==> src/rtl/pipeline_hazard_ctrl_pkg.sv <==
// Shared encodings for the pipeline hazard controller: PC source selects,
// FSM state encoding and the default register-index width.
package pipeline_hazard_ctrl_pkg;

    localparam int REG_W_DEF = 3;

    localparam logic [1:0] PC_SEL_SEQ    = 2'd0;
    localparam logic [1:0] PC_SEL_BRANCH = 2'd1;
    localparam logic [1:0] PC_SEL_VECTOR = 2'd2;

    typedef enum logic [1:0] {
        ST_RUN        = 2'd0,
        ST_INT_DRAIN  = 2'd1,
        ST_INT_VECTOR = 2'd2
    } hz_state_t;

endpackage

==> src/rtl/load_use_detect.sv <==
// Purely combinational load-use compare between the decode-stage sources
// and the destination of a load currently in EX.
module load_use_detect
    import pipeline_hazard_ctrl_pkg::*;
#(
    parameter int REG_W = REG_W_DEF
) (
    input  logic [REG_W-1:0] Rs_decode,
    input  logic [REG_W-1:0] Rd_decode,
    input  logic             uses_rs,
    input  logic             uses_rd,
    input  logic             ex_mem_read,
    input  logic [REG_W-1:0] ex_rd,
    output logic             lu
);

    assign lu = ex_mem_read & ((uses_rs & (Rs_decode == ex_rd)) |
                               (uses_rd & (Rd_decode == ex_rd)));

endmodule

==> src/rtl/pipeline_hazard_ctrl.sv <==
// Stall/flush sequencer: load-use bubbles, taken-branch flushes and
// interrupt entry (drain the pipe, then redirect to the vector).
module pipeline_hazard_ctrl
    import pipeline_hazard_ctrl_pkg::*;
#(
    parameter int REG_W        = REG_W_DEF,
    parameter int DRAIN_CYCLES = 3,
    parameter int CNT_W        = 16
) (
    input  logic             clk,
    input  logic             rst,
    input  logic [REG_W-1:0] Rs_decode,
    input  logic [REG_W-1:0] Rd_decode,
    input  logic             uses_rs,
    input  logic             uses_rd,
    input  logic             ex_mem_read,
    input  logic [REG_W-1:0] ex_rd,
    input  logic             branch_taken,
    input  logic             int_req,
    output logic             en_fd,
    output logic             en_de,
    output logic             flush_fd,
    output logic             flush_de,
    output logic             pc_write,
    output logic [1:0]       pc_sel,
    output logic             int_ack,
    output logic             busy_int,
    output logic [CNT_W-1:0] stall_count
);

    localparam int DW = (DRAIN_CYCLES > 1) ? $clog2(DRAIN_CYCLES) : 1;

    hz_state_t         state, next_state;
    logic              int_pending;
    logic [DW-1:0]     drain_cnt;
    logic              lu;

    load_use_detect #(.REG_W(REG_W)) u_lu (
        .Rs_decode   (Rs_decode),
        .Rd_decode   (Rd_decode),
        .uses_rs     (uses_rs),
        .uses_rd     (uses_rd),
        .ex_mem_read (ex_mem_read),
        .ex_rd       (ex_rd),
        .lu          (lu)
    );

    always_comb begin
        next_state = state;
        en_fd      = 1'b1;
        en_de      = 1'b1;
        flush_fd   = 1'b0;
        flush_de   = 1'b0;
        pc_write   = 1'b1;
        pc_sel     = PC_SEL_SEQ;
        int_ack    = 1'b0;
        // While in reset the outputs hold the plain RUN values.
        if (!rst) begin
            case (state)
                ST_RUN: begin
                    if (branch_taken) begin
                        flush_fd = 1'b1;
                        flush_de = 1'b1;
                        pc_sel   = PC_SEL_BRANCH;
                    end else if (lu) begin
                        en_fd    = 1'b0;
                        pc_write = 1'b0;
                        flush_de = 1'b1;
                    end else if (int_pending) begin
                        next_state = ST_INT_DRAIN;
                    end
                end
                ST_INT_DRAIN: begin
                    pc_write = 1'b0;
                    flush_fd = 1'b1;
                    // A branch resolved while draining is dropped; EX keeps its return address.
                    flush_de = branch_taken;
                    if (drain_cnt == '0) next_state = ST_INT_VECTOR;
                end
                ST_INT_VECTOR: begin
                    pc_sel     = PC_SEL_VECTOR;
                    flush_fd   = 1'b1;
                    int_ack    = 1'b1;
                    next_state = ST_RUN;
                end
                default: next_state = ST_RUN;
            endcase
        end
    end

    always_ff @(posedge clk) begin
        if (rst) begin
            state       <= ST_RUN;
            int_pending <= 1'b0;
            drain_cnt   <= '0;
            stall_count <= '0;
        end else begin
            state <= next_state;
            if (state == ST_RUN && int_req)
                int_pending <= 1'b1;
            else if (state == ST_INT_VECTOR)
                int_pending <= 1'b0;
            if (state == ST_RUN && next_state == ST_INT_DRAIN)
                drain_cnt <= DW'(DRAIN_CYCLES - 1);
            else if (state == ST_INT_DRAIN && drain_cnt != '0)
                drain_cnt <= drain_cnt - 1'b1;
            if (state == ST_RUN && lu && !branch_taken && stall_count != '1)
                stall_count <= stall_count + 1'b1;
        end
    end

    assign busy_int = (state != ST_RUN);

endmodule

==> config.mk <==
export PLATFORM = ihp-sg13g2
export DESIGN_NAME = pipeline_hazard_ctrl
export DESIGN_NICKNAME = d
export VERILOG_FILES = /design/src/rtl/pipeline_hazard_ctrl_pkg.sv /design/src/rtl/load_use_detect.sv /design/src/rtl/pipeline_hazard_ctrl.sv
export SDC_FILE = /design/constraint.sdc
export NUM_CORES = 1
export LEC_CHECK = 0
export ABC_AREA = 1
export BUFFER_PORTS_ARGS = -buffer_cell sg13g2_buf_2
export CELL_PAD_IN_SITES_DETAIL_PLACEMENT = 0
export CELL_PAD_IN_SITES_GLOBAL_PLACEMENT = 1
export CORE_ASPECT_RATIO = 0.7
export CORE_MARGIN = 24
export CORE_UTILIZATION = 40
export CTS_CLUSTER_DIAMETER = 40
export CTS_CLUSTER_SIZE = 5
export DETAILED_ROUTE_END_ITERATION = 10
export GPL_TIMING_DRIVEN = 1
export PLACE_DENSITY_LB_ADDON = 0.1
export SETUP_SLACK_MARGIN = 0.4
export SLEW_MARGIN = 10
export SYNTH_ARGS = -nofsm -noshare
export SYNTH_HDL_FRONTEND = slang
export SYNTH_SLANG_ARGS = --single-unit
==> constraint.sdc <==
create_clock -name clk -period 2.1 [get_ports clk]
set_input_delay 0.42 -clock clk [delete_from_list [all_inputs] [get_ports clk]]
set_output_delay 0.42 -clock clk [all_outputs]
set_load 0.01 [all_outputs]
# Word-level counts from Yosys, hierarchy flattened
# Index checks and enable logic that the tools add are counted.
[word_totals]
register_bits = 21
out_inout_bits = 25
word_cells = 60
input_bits = 16
[classes]
n_addsub = 2
bitwise_logic = 4
reduce_logical = 15
muxes = 28
n_eq_ne = 6
[op_table]
columns = ["cell", "count"]
rows = [
  ["$add A16 B1 Y16 const B", 1],
  ["$mux W2", 8],
  ["$ne A16 B16 Y1 const B", 1],
  ["$mux W1", 15],
  ["$pmux W2 S2", 2],
  ["$reduce_bool A2 Y1", 4],
  ["$eq A3 B3 Y1", 2],
  ["$logic_and A1 B1 Y1", 6],
  ["$pmux W1 S2", 3],
  ["$eq A2 B1 Y1 const B", 2],
  ["$logic_not A2 Y1", 2],
  ["$reduce_or A2 Y1", 2],
  ["$and A1 B1 Y1", 3],
  ["$eq A2 B2 Y1 const B", 1],
  ["$sub A2 B1 Y2 const B", 1],
  ["$logic_not A1 Y1", 1],
  ["$or A1 B1 Y1", 1],
]

# Depth between registers and ports, before layout
# Gate-level depths: netlist of the first run.
[depth]
word_depth = 11
ltp_mapped = 12
ltp_nobuf = 11

# Hierarchy
# Synthesis of the first run repeated with hierarchy kept, for this count alone.
[hier_totals]
hier_cells = 168
area_unflattened_um2 = 2313.3
[modules_own_cells]
columns = ["mod", "cells_per_inst", "area_per_inst_um2", "n_inst", "seq_area_each_um2"]
rows = [
  ["pipeline_hazard_ctrl", 154, 2166.4, 1, 1028.8],
  ["load_use_detect", 14, 147.0, 1, 0.0],
]

# Least setup slack after synthesis of the first run
# Ideal clock, no wire load.
[synth_path]
path_kind = "flip-flop to flip-flop"
start = "register stall_count[1]"
end = "register stall_count[12]"
t_required_ps = 1976
n_path_buf = 1
period_less_slack_ps = 1662
setup_slack_ps = 438
path_stages_with_launch = 12
arrival_time_ps = 1538
setup_ps = 124
path_cell_list = "dfrbpq_1 > nand2_2 > nor3_2 > nand4_1 > nor3_2 > nand4_1 > nor3_2 > nand3_1 > buf_4 > nand2_2 > nand2_1 > a21oi_2"
[synth_between]
elab_chain_cells = 2
word_cells_on_any_way = 3
classes_between = "1 x add/sub; 1 x eq/ne; 1 x reduce/logical"
[synth_rtl]
columns = ["element", "line", "rtl"]
rows = [
  ["start, declared", "pipeline_hazard_ctrl.sv:28", "output logic [CNT_W-1:0] stall_count"],
  ["start signal, assigned", "pipeline_hazard_ctrl.sv:108", "stall_count <= stall_count + 1'b1;"],
  ["parallel branches: the longest is 2 deep, another holds $add A16 B1 Y16", "-", ""],
]
# Several ways; the timed one is not identified.
# A chain may end at the register's enable or synchronous reset.

# Final worst setup path of the first run
[layout_path]
start = "register stall_count[3]"
end = "register stall_count[8]"
# Same word-level chain as after synthesis.

==> out/results.txt, run 1 <==
Post-Syn Area - 2410 sq um
Die Wd - 141 um
Final ANT Viol Nets - 0
WL Metal2 - 2.70 mm
# rows - 16
Max-fanout violation count - 0
RSZ-0062 raised after global routing - true
Die area - 15900 sq um
Routed wire length per instance - 19.8 um
Area Growth Syn to Fin - 35.9%
Final Cycle Share - 84.8%
Hold wc startpoint - drain_cnt[1]
Hold violation total from the final report - 0
Slew @ Worst Pin - 0.152 ns
WL Metal3 - 2.50 mm
Metal4 routed WL - 100 um
CTS tree - done
Die H - 113 um
H-tree levels - 2
Syn. warnings - 1
GRT Total Usage - 4.57%
Initial antenna violation count - 0
Register area share after synthesis - 42.7%
Initial Utilization - 43.0%
RR Startpoint - stall_count[3]
Commonest non-fill, non-tap cell in the layout - buf_2
Tmin final - 1.78 ns
Filler Cell Count - 318
Final HPWL DP - 3.98 mm
Setup crit start kind - flip-flop
Crit. Startpoint - stall_count[3]
Area leader, netlist - dfrbpq_1
Top cells by area, synth - dfrbpq_1 43%, xnor2_1 10%, nand2_1 7.8%
Vias per inst - 4.93
Worst-Skew Late Latency - 0.19 ns
Gate Count Post-Synth - 169
N_diodes - 0
Syn_area_per_cell - 14.2 sq um
Slowest Stage Delay on Critical Path - 0.20 ns
Placement Setup Slack - 0.0769 ns
Sequence of cells on the critical path - inv_2 -> nor3_2 -> nand4_1 -> buf_1 -> buf_1 -> buf_1 -> buf_1 -> buf_1 -> buf_1 -> buf_1 -> buf_1 -> buf_1 -> buf_1 -> buf_1 -> buf_2 -> o21ai_1 -> nand2b_1 -> nand3_1 -> nand2_1 -> nor2_1
# IOs - 41
Fin Clk Skew - 0.00244 ns
VDD IR max - 0.00333 V
Final net count - 282
CTS root buf - buf_4
Critical Path Sink Type - flip-flop
Top cell type's share of synthesized area - 42.7%
Clock Sinks - 21
Worst Path Class, Setup - reg2reg
Residual DRC count - 0
Slowest CP cell - dfrbpq_2
Status - finished, final reports clean
Max Cap Viol - 0
Post-synth cell types - 24
First-pass GRT wire length - 8.04 mm
Leak pwr - 0.161 uW
CP Data Required Time - 2.17 ns
Total grt overflow - 0
Setup TNS - 0 ns
Commonest cells after routing, fill and taps aside - 43 x buf_2, 29 x buf_1, 26 x nand2_1, 22 x tiehi, 19 x nand3_1
Power Density - 252 nW/um^2
Vias in the first global route - 1328
CTS Buffer Depth - 2
Vias - 1317
CTS Buf Count - 5
Post-synthesis register bit count - 21
Largest net degree at the start of global routing - 9
Most frequent CP cell - buf_1
Reg clk slew, reported paths - 0.05 ns
Endpoints failing setup - 0
Hold-fix buffers at CTS - 0
Max Clk Rate - 562 MHz
Max-slew headroom - 93.9%
Post-Route WL - 5.30 mm
Arrival time worst endpoint - 1.85 ns
Routability Congestion - 0.582
CP max FO - 3
Fraction of layout cells with a size suffix above 1 - 29.2%
DR iter-0 viols - 51
# Taps - 0
Hold WC Path Type - reg2reg
DRT Pass-1 Iters - 4
Port Buf Inserts - 39
Final WS setup - 0.320 ns
Max-slew violations - 0
Core ar. - 5600 sq um
per-stage QoR:
step           util, %  hold slack (ns)  instances  total power, uW  instance area [sq um]
5_1_grt           58.4            0.301        267              856                   3270
3_3_place_gp      51.6            0.267        229              635                   2890
3_5_place_dp      51.6            0.270        229              636                   2890
2_1_floorplan        -            0.252        190              607                   2560
6_report          58.4            0.280        267              824                   3270
4_1_cts           55.7            0.284        255              824                   3120
cell usage after synthesis:
cell type  number
o21ai_1         6
inv_1          13
tiehi           1
nor2b_1         1
inv_2           2
nand2b_1        3
xnor2_1        17
buf_1           5
nor2_2          9
nor3_2          3
nor3_1          4
nand3_1        19
a21oi_2         1
nand4_1         3
a21oi_1         7
buf_4           1
buf_8           1
nor2_1         21
and3_1          1
nand2_1        26
dfrbpq_1       21
nand2_2         2
xor2_1          1
inv_8           1
state kept, by name, summed over array words and instances (netlist names):
name and cells:
drain_cnt 2, int_pending 1, stall_count 16, state 2
layout make-up:
class,count,area (sq um),share of cell area (%)
multi-input combinational,124,1200,36.8
sequential,21,1040,31.7
timing repair buffer,76,677,20.7
tie,22,160,4.88
inverter,16,105,3.22
clock buffer,5,72.6,2.22
clock inverter,3,16.3,0.499
critical path, delay by kind of cell, from the launching register on:
kind	cells	cell delay, ns
AOI/OAI and AO/OA	1	0.11
buffers and inverters	13	0.87
DFF	1	0.20
and+or+nand+nor	6	0.48
per-layer routing:
layer   share of wire, %  GRT usage [%]  up-vias
Metal5                 0              0        -
Metal4               1.9              0        0
Metal3                47           7.95       25
Metal2                51           10.6      565
Metal1                 -              -      727
power by group:
group / total (uW) / switching [uW] / internal [uW]
registers: 559 / 5.70 / 553
clock network: 189 / 96.9 / 92.1
logic: 75.6 / 42.2 / 33.4
worst paths after layout:
path              slack, ns  cells after the start             end
hold reg to reg        0.28                      1        state[1]
setup / recovery       0.32                     20  stall_count[8]
setup reg to reg       0.32                     20  stall_count[8]
hold / removal         0.28                      1        state[1]
logic make-up (layout without fill, tap and decap cells):
logic type	Yosys count	count (layout)	share of synthesized area, %
other cells	1	22	0.301
flops	21	21	42.7
xor+xnor	18	18	10.9
simple gates	92	92	33.2
buf+inv	23	100	7.39
compound gates	14	14	5.50
repair_timing:
item | 4_1_cts | 5_1_grt
gates resized for setup | 6 | 11
setup buffers | 18 | 12
cloned | 0 | 0
endpoints found under the setup margin | 14 | 15
hold endpoints to repair | 0 | 0
pin swaps | 5 | 11
No activity file was read; power rests on OpenSTA's default activity.
==> run 2, diff against run 1 <==
Clock period 2.1 ns to 1.65 ns, I/O delays scaled along.
==> run 2 against run 1 <==
  * Fmax up 11%
  * Core utilization increased by 2.5 points
  * Count of clock-buffer cells in the layout stayed put
  * Die area stayed put
  * First-iteration DRC count rose by 3.9%
  * Sequential power up 27%
  * Setup slack got worse by 0.27 ns
  * Routed wire length rose by 2.0%
  * Register-to-register slack lost 0.27 ns
  * Via count is 1.1% higher
==> out/results.txt, run 2 (synthesis gave the netlist of run 1 again) <==
Die area - 15900 sq um
Final Cycle Share - 97.2%
Initial antenna violation count - 0
DRT Pass-1 Iters - 4
CTS root buf - buf_4
Arrival time worst endpoint - 1.67 ns
Placement Setup Slack - -0.0368 ns
Power Density - 311 nW/um^2
Max-slew violations - 0
Routability Congestion - 0.580
# rows - 16
Worst-Skew Late Latency - 0.19 ns
VDD IR max - 0.00203 V
Clock Sinks - 21
Core ar. - 5600 sq um
Commonest non-fill, non-tap cell in the layout - buf_2
Filler Cell Count - 322
Post-Route WL - 5.41 mm
Leak pwr - 0.153 uW
CP Data Required Time - 1.71 ns
Int Power - 877 uW
DR iter-0 viols - 53
Fin Clk Skew - 0.00264 ns
Biggest regs - stall_count (16), drain_cnt (2), state (2)
# Taps - 0
Hold wc startpoint - drain_cnt[1]
Finished Layout Cells - 271
Max-slew headroom - 93.1%
Largest net degree at the start of global routing - 8
H-tree levels - 2
Total grt overflow - 0
Residual DRC count - 0
Final WS setup - 0.0460 ns
Seq pwr share - 66.9%
Overall Power - 1060 uW
Slew @ Worst Pin - 0.173 ns
Setup crit start kind - flip-flop
RSZ-0062 raised after global routing - true
Die H - 113 um
Comb power frac - 10.8%
Routed wire length per instance - 19.9 um
CP max FO - 4
CTS Buf Count - 5
GRT Total Usage - 4.77%
Sw Ratio - 17.4%
Number of flip-flops in the largest register - 16
Commonest cells after routing, fill and taps aside - 40 x buf_2, 34 x buf_1, 22 x tiehi, 20 x nand2_1, 19 x nand3_1
# IOs - 41
Endpoints failing setup - 0
Tmin final - 1.60 ns
Hold violation total from the final report - 0
Max-fanout violation count - 0
Port Buf Inserts - 39
Biggest register - stall_count
Reg clk slew, reported paths - 0.04 ns
Worst hold endpoint - state[1]
CTS Buffer Depth - 2
WHS Path Cells - 1
Max Cap Viol - 0
N_diodes - 0
Area Growth Syn to Fin - 41.7%
Status - finished, final reports clean
CTS tree - done
RR Startpoint - stall_count[1]
FF-to-FF End - stall_count[13]
Final HPWL DP - 4.19 mm
Max Clk Rate - 623 MHz
Hold WC Path Type - reg2reg
Final core utilization - 60.9%
Vias per inst - 4.91
Initial Utilization - 43.0%
Worst Path Class, Setup - reg2reg
Die Wd - 141 um
Dpl cells - 242
Clock network power share - 22.3%
Critical Path Sink Type - flip-flop
Switching power of the nets - 184 uW
Fraction of layout cells with a size suffix above 1 - 31.7%
First-pass GRT wire length - 8.40 mm
Final ANT Viol Nets - 0
Final net count - 286
Worst Reg-to-Reg Cells - 12
Vias - 1331
R2R Setup Slk - 0.05 ns
Vias in the first global route - 1355
run 2: cell types whose count changed in the layout (fill, tap and decap cells not counted), moves of 2 or more:
| cell | before | now |
|---|---|---|
| nand2_1 | 26 | 20 |
| nand2_2 | 2 | 8 |
| buf_1 | 29 | 34 |
| buf_2 | 43 | 40 |
| buf_8 | 2 | 5 |
| a21oi_1 | 7 | 5 |
| a21oi_2 | 1 | 3 |
| buf_4 | 7 | 5 |
| nor2_1 | 18 | 16 |
| nor2_2 | 12 | 14 |
run 2: area by class of cell:
cell class,count,area [sq um],area share (%)
multi-input cells,124,1250,36.7
tie cells,22,160,4.68
clock inverters,3,16.3,0.479
clock buffers,5,72.6,2.13
inverters,16,103,3.03
flip-flops and latches,21,1030,30.3
repair buffers,80,773,22.7
run 2: power by group through the flow:
stage / logic [uW] / clock network, uW / registers [uW]
2_1_floorplan: 51.6 / 0 / 721
3_3_place_gp: 91.8 / 0 / 719
3_5_place_dp: 94.2 / 0 / 720
4_1_cts: 110 / 245 / 710
5_1_grt: 128 / 269 / 711
6_report: 114 / 237 / 711
run 2: per-layer routing:
metal,track usage (%),up-vias,wire (um)
Metal1,-,731,-
Metal2,11.7,578,2910
Metal3,7.84,22,2430
Metal4,0,0,69
Metal5,0,-,0
run 2: how the worst max path moves through the flow:
stage	startpoint	to	slack (ns)	cells past startpoint
6_report	stall_count[1]	stall_count[13]	0.05	12
5_1_grt	stall_count[1]	stall_count[13]	-0.11	12
4_1_cts	stall_count[1]	stall_count[13]	0.05	12
3_3_place_gp	ex_rd[1]	stall_count[6]	0.06	13
3_5_place_dp	stall_count[3]	stall_count[13]	-0.04	12
2_1_floorplan	stall_count[1]	stall_count[12]	0.03	11
run 2: critical path: stages (launching register included):
cell and delay [ns]:
dfrbpq_2 0.19, nand2_2 0.06, nor3_2 0.10, nand4_1 0.12
buf_2 0.11, nor3_2 0.08, nand4_1 0.15, nor3_2 0.11
nand3_1 0.16, nand2_2 0.13, buf_2 0.12, nand2_1 0.06
a21oi_2 0.07
run 2: stage by stage:
stage	cell area [sq um]	setup TNS, ns	hold slack [ns]
2_1_floorplan	2570	0	0.252
3_3_place_gp	2990	0	0.271
3_5_place_dp	2990	-0.119	0.278
4_1_cts	3330	0	0.283
5_1_grt	3410	-0.901	0.288
6_report	3410	0	0.285
run 2: timing repair:
item,CTS,global route
endpoints found under the setup margin,19,24
hold endpoints to repair,0,0
hold buffers,0,0
pin swaps,7,6
setup buffers,16,5
gates resized for setup,15,12
==> run 3, diff against run 2 <==
Settings changed: CORE_UTILIZATION 40 to 39, RECOVER_POWER set to 50, SYNTH_HIERARCHICAL set to 1.
==> run 3 against run 2 <==
  * Final cell count fell by 0.74%
  * Core utilization shrank 1.3 points
  * Critical path type unchanged
  * Global-route usage up 0.30 points
  * First-iteration DRC count down 1.9%
  * Count of clock-buffer cells in the layout unchanged
  * Sequential cell count is the same
==> out/results.txt, run 3 <==
Die H - 112 um
Hold violation total from the final report - 0
Endpoints failing setup - 0
# IOs - 41
Fin Clk Skew - 0.00154 ns
RSZ-0062 raised after global routing - true
DR iter-0 viols - 52
CTS root buf - buf_4
Reg clk slew, reported paths - 0.05 ns
Most common cell in the netlist - nand2_1
# rows - 16
Worst Reg-to-Reg Cells - 16
Die area - 15700 sq um
CP Data Required Time - 1.72 ns
Initial antenna violation count - 0
Commonest non-fill, non-tap cell in the layout - buf_2
Vias in the first global route - 1427
H-tree levels - 2
CP Capture Point - stall_count[8]
Area leader, netlist - dfrbpq_1
CTS tree - done
WL Metal2 - 3.27 mm
Max-slew violations - 0
DRT Pass-1 Iters - 4
Crit. Startpoint - stall_count[1]
RR Startpoint - stall_count[1]
Total grt overflow - 0
Post-synth cell types - 23
Overall Power - 1040 uW
# Taps - 0
Filler Cell Count - 334
Hold-fix buffers at CTS - 0
Tmin final - 1.63 ns
Largest net degree at the start of global routing - 9
Setup crit start kind - flip-flop
Biggest register - stall_count
R2R Setup Slk - 0.02 ns
Biggest regs - stall_count (16), drain_cnt (2), state (2)
Fraction of layout cells with a size suffix above 1 - 31.2%
Max-fanout violation count - 0
N_diodes - 0
Max Cap Viol - 0
Number of flip-flops in the largest register - 16
CTS Buf Count - 5
VDD IR max - 0.0104 V
Gate Count Post-Synth - 168
Setup TNS - 0 ns
Core ar. - 5540 sq um
WL Metal3 - 2.51 mm
Final HPWL DP - 4.30 mm
Slowest CP cell - dfrbpq_2
Routability Congestion - 0.558
Arrival time worst endpoint - 1.70 ns
Port Buf Inserts - 39
First-pass GRT wire length - 8.91 mm
Top cells by area, synth - dfrbpq_1 44%, nand2_1 11%, nor2_1 6.6%
Status - finished, final reports clean
Worst-Skew Late Latency - 0.19 ns
Sequence of cells on the critical path - nand2_2 -> nor3_2 -> nand4_1 -> buf_1 -> buf_1 -> buf_1 -> buf_1 -> buf_1 -> buf_1 -> buf_1 -> buf_1 -> buf_1 -> buf_1 -> nor2_2 -> nand3_1 -> a21oi_1
Top cell type's share of synthesized area - 44.5%
Critical Path Sink Type - flip-flop
Uppermost layer routed - Metal4
Final ANT Viol Nets - 0
GRT Total Usage - 5.07%
Post-synthesis register bit count - 21
Top FF cell, synth - dfrbpq_1
Final Cycle Share - 98.9%
Max Clk Rate - 613 MHz
Area Growth Syn to Fin - 42.9%
Register area share after synthesis - 44.5%
Hold WC Path Type - reg2reg
Final core utilization - 59.6%
CP max FO - 2
Power Density - 314 nW/um^2
Clock Sinks - 21
Vias per inst - 5.09
Residual DRC count - 0
Metal4 routed WL - 106 um
Syn_area_per_cell - 13.8 sq um
Post-Route WL - 5.89 mm
FF-to-FF End - stall_count[8]
Syn. warnings - 4
Post-Syn Area - 2310 sq um
Slew @ Worst Pin - 0.188 ns
Die Wd - 140 um
Slowest Stage Delay on Critical Path - 0.20 ns
Commonest cells after routing, fill and taps aside - 38 x buf_2, 35 x buf_1, 27 x nand2_1, 22 x tiehi
Vias - 1368
Post-synth top cells - 36 x nand2_1, 21 x dfrbpq_1, 21 x nor2_1
Max-slew headroom - 92.5%
Leak pwr - 0.152 uW
Initial Utilization - 41.7%
Worst Path Class, Setup - reg2reg
Most frequent CP cell - buf_1
Routed wire length per instance - 21.9 um
CTS Buffer Depth - 2
Final net count - 284
==> run 3: logic make-up (layout without fill, tap and decap cells) <==
kind of cell	count (synthesis)	count (layout)	share of synthesized area [%]
xor gates and xnor gates	11	11	6.90
buffers and inverters	25	105	7.84
AOI/OAI and AO/OA	20	20	8.16
other	1	22	0.314
DFF	21	21	44.5
and+or+nand+nor	90	90	32.3
==> run 3: power by group <==
part / switching (uW) / internal [uW]
logic: 50.4 / 42.5
registers: 3.97 / 697
clock network: 126 / 117
total: 181 / 857
==> run 3: worst max-delay path, delay by kind of cell (launching register included) <==
family / cells / cell delay, ns
AO/OA/AOI/OAI: 1 / 0.09
buffers and inverters: 10 / 0.70
flip-flops: 1 / 0.20
AND/OR/NAND/NOR: 5 / 0.53
==> run 3: worst min-delay path by stage <==
stage / startpoint / end / slack (ns) / cells after the start
after floorplan: drain_cnt[1] / state[1] / 0.25 / 1
after global placement: drain_cnt[1] / state[1] / 0.26 / 1
after detailed placement: drain_cnt[1] / state[1] / 0.26 / 1
after CTS: drain_cnt[1] / state[1] / 0.28 / 1
after global routing: drain_cnt[1] / state[1] / 0.30 / 1
final: drain_cnt[1] / state[1] / 0.28 / 1
==> run 3: layer usage <==
layer / up-vias / track usage, %
Metal5: - / 0
Metal4: 0 / 0
Metal3: 25 / 8.03
Metal2: 613 / 12.8
Metal1: 730 / -
==> run 3: area by class of cell <==
class	instances	area, sq um	area share (%)
multi-input combinational	121	1180	35.6
tie	22	160	4.83
clock buffer	5	72.6	2.20
timing repair buffer	78	729	22.1
sequential	21	1040	31.3
clock inverter	3	16.3	0.494
inverter	19	116	3.51
==> run 3: per-stage QoR <==
step                hold WS, ns  worst slack, ns  area, sq um  cells
global placement          0.261            0.118         2820    230
floorplan                 0.252            0.196         2470    189
global route              0.299          -0.0988         3310    269
finish                    0.277           0.0182         3310    269
CTS                       0.278           0.0843         3210    265
detailed placement        0.263           0.0164         2820    230
==> run 3: timing repair <==
item                       in CTS  in global routing
gates resized for setup        16                 17
setup buffers                  27                  4
setup endpoints to repair      19                 23
pin swaps                       8                  9
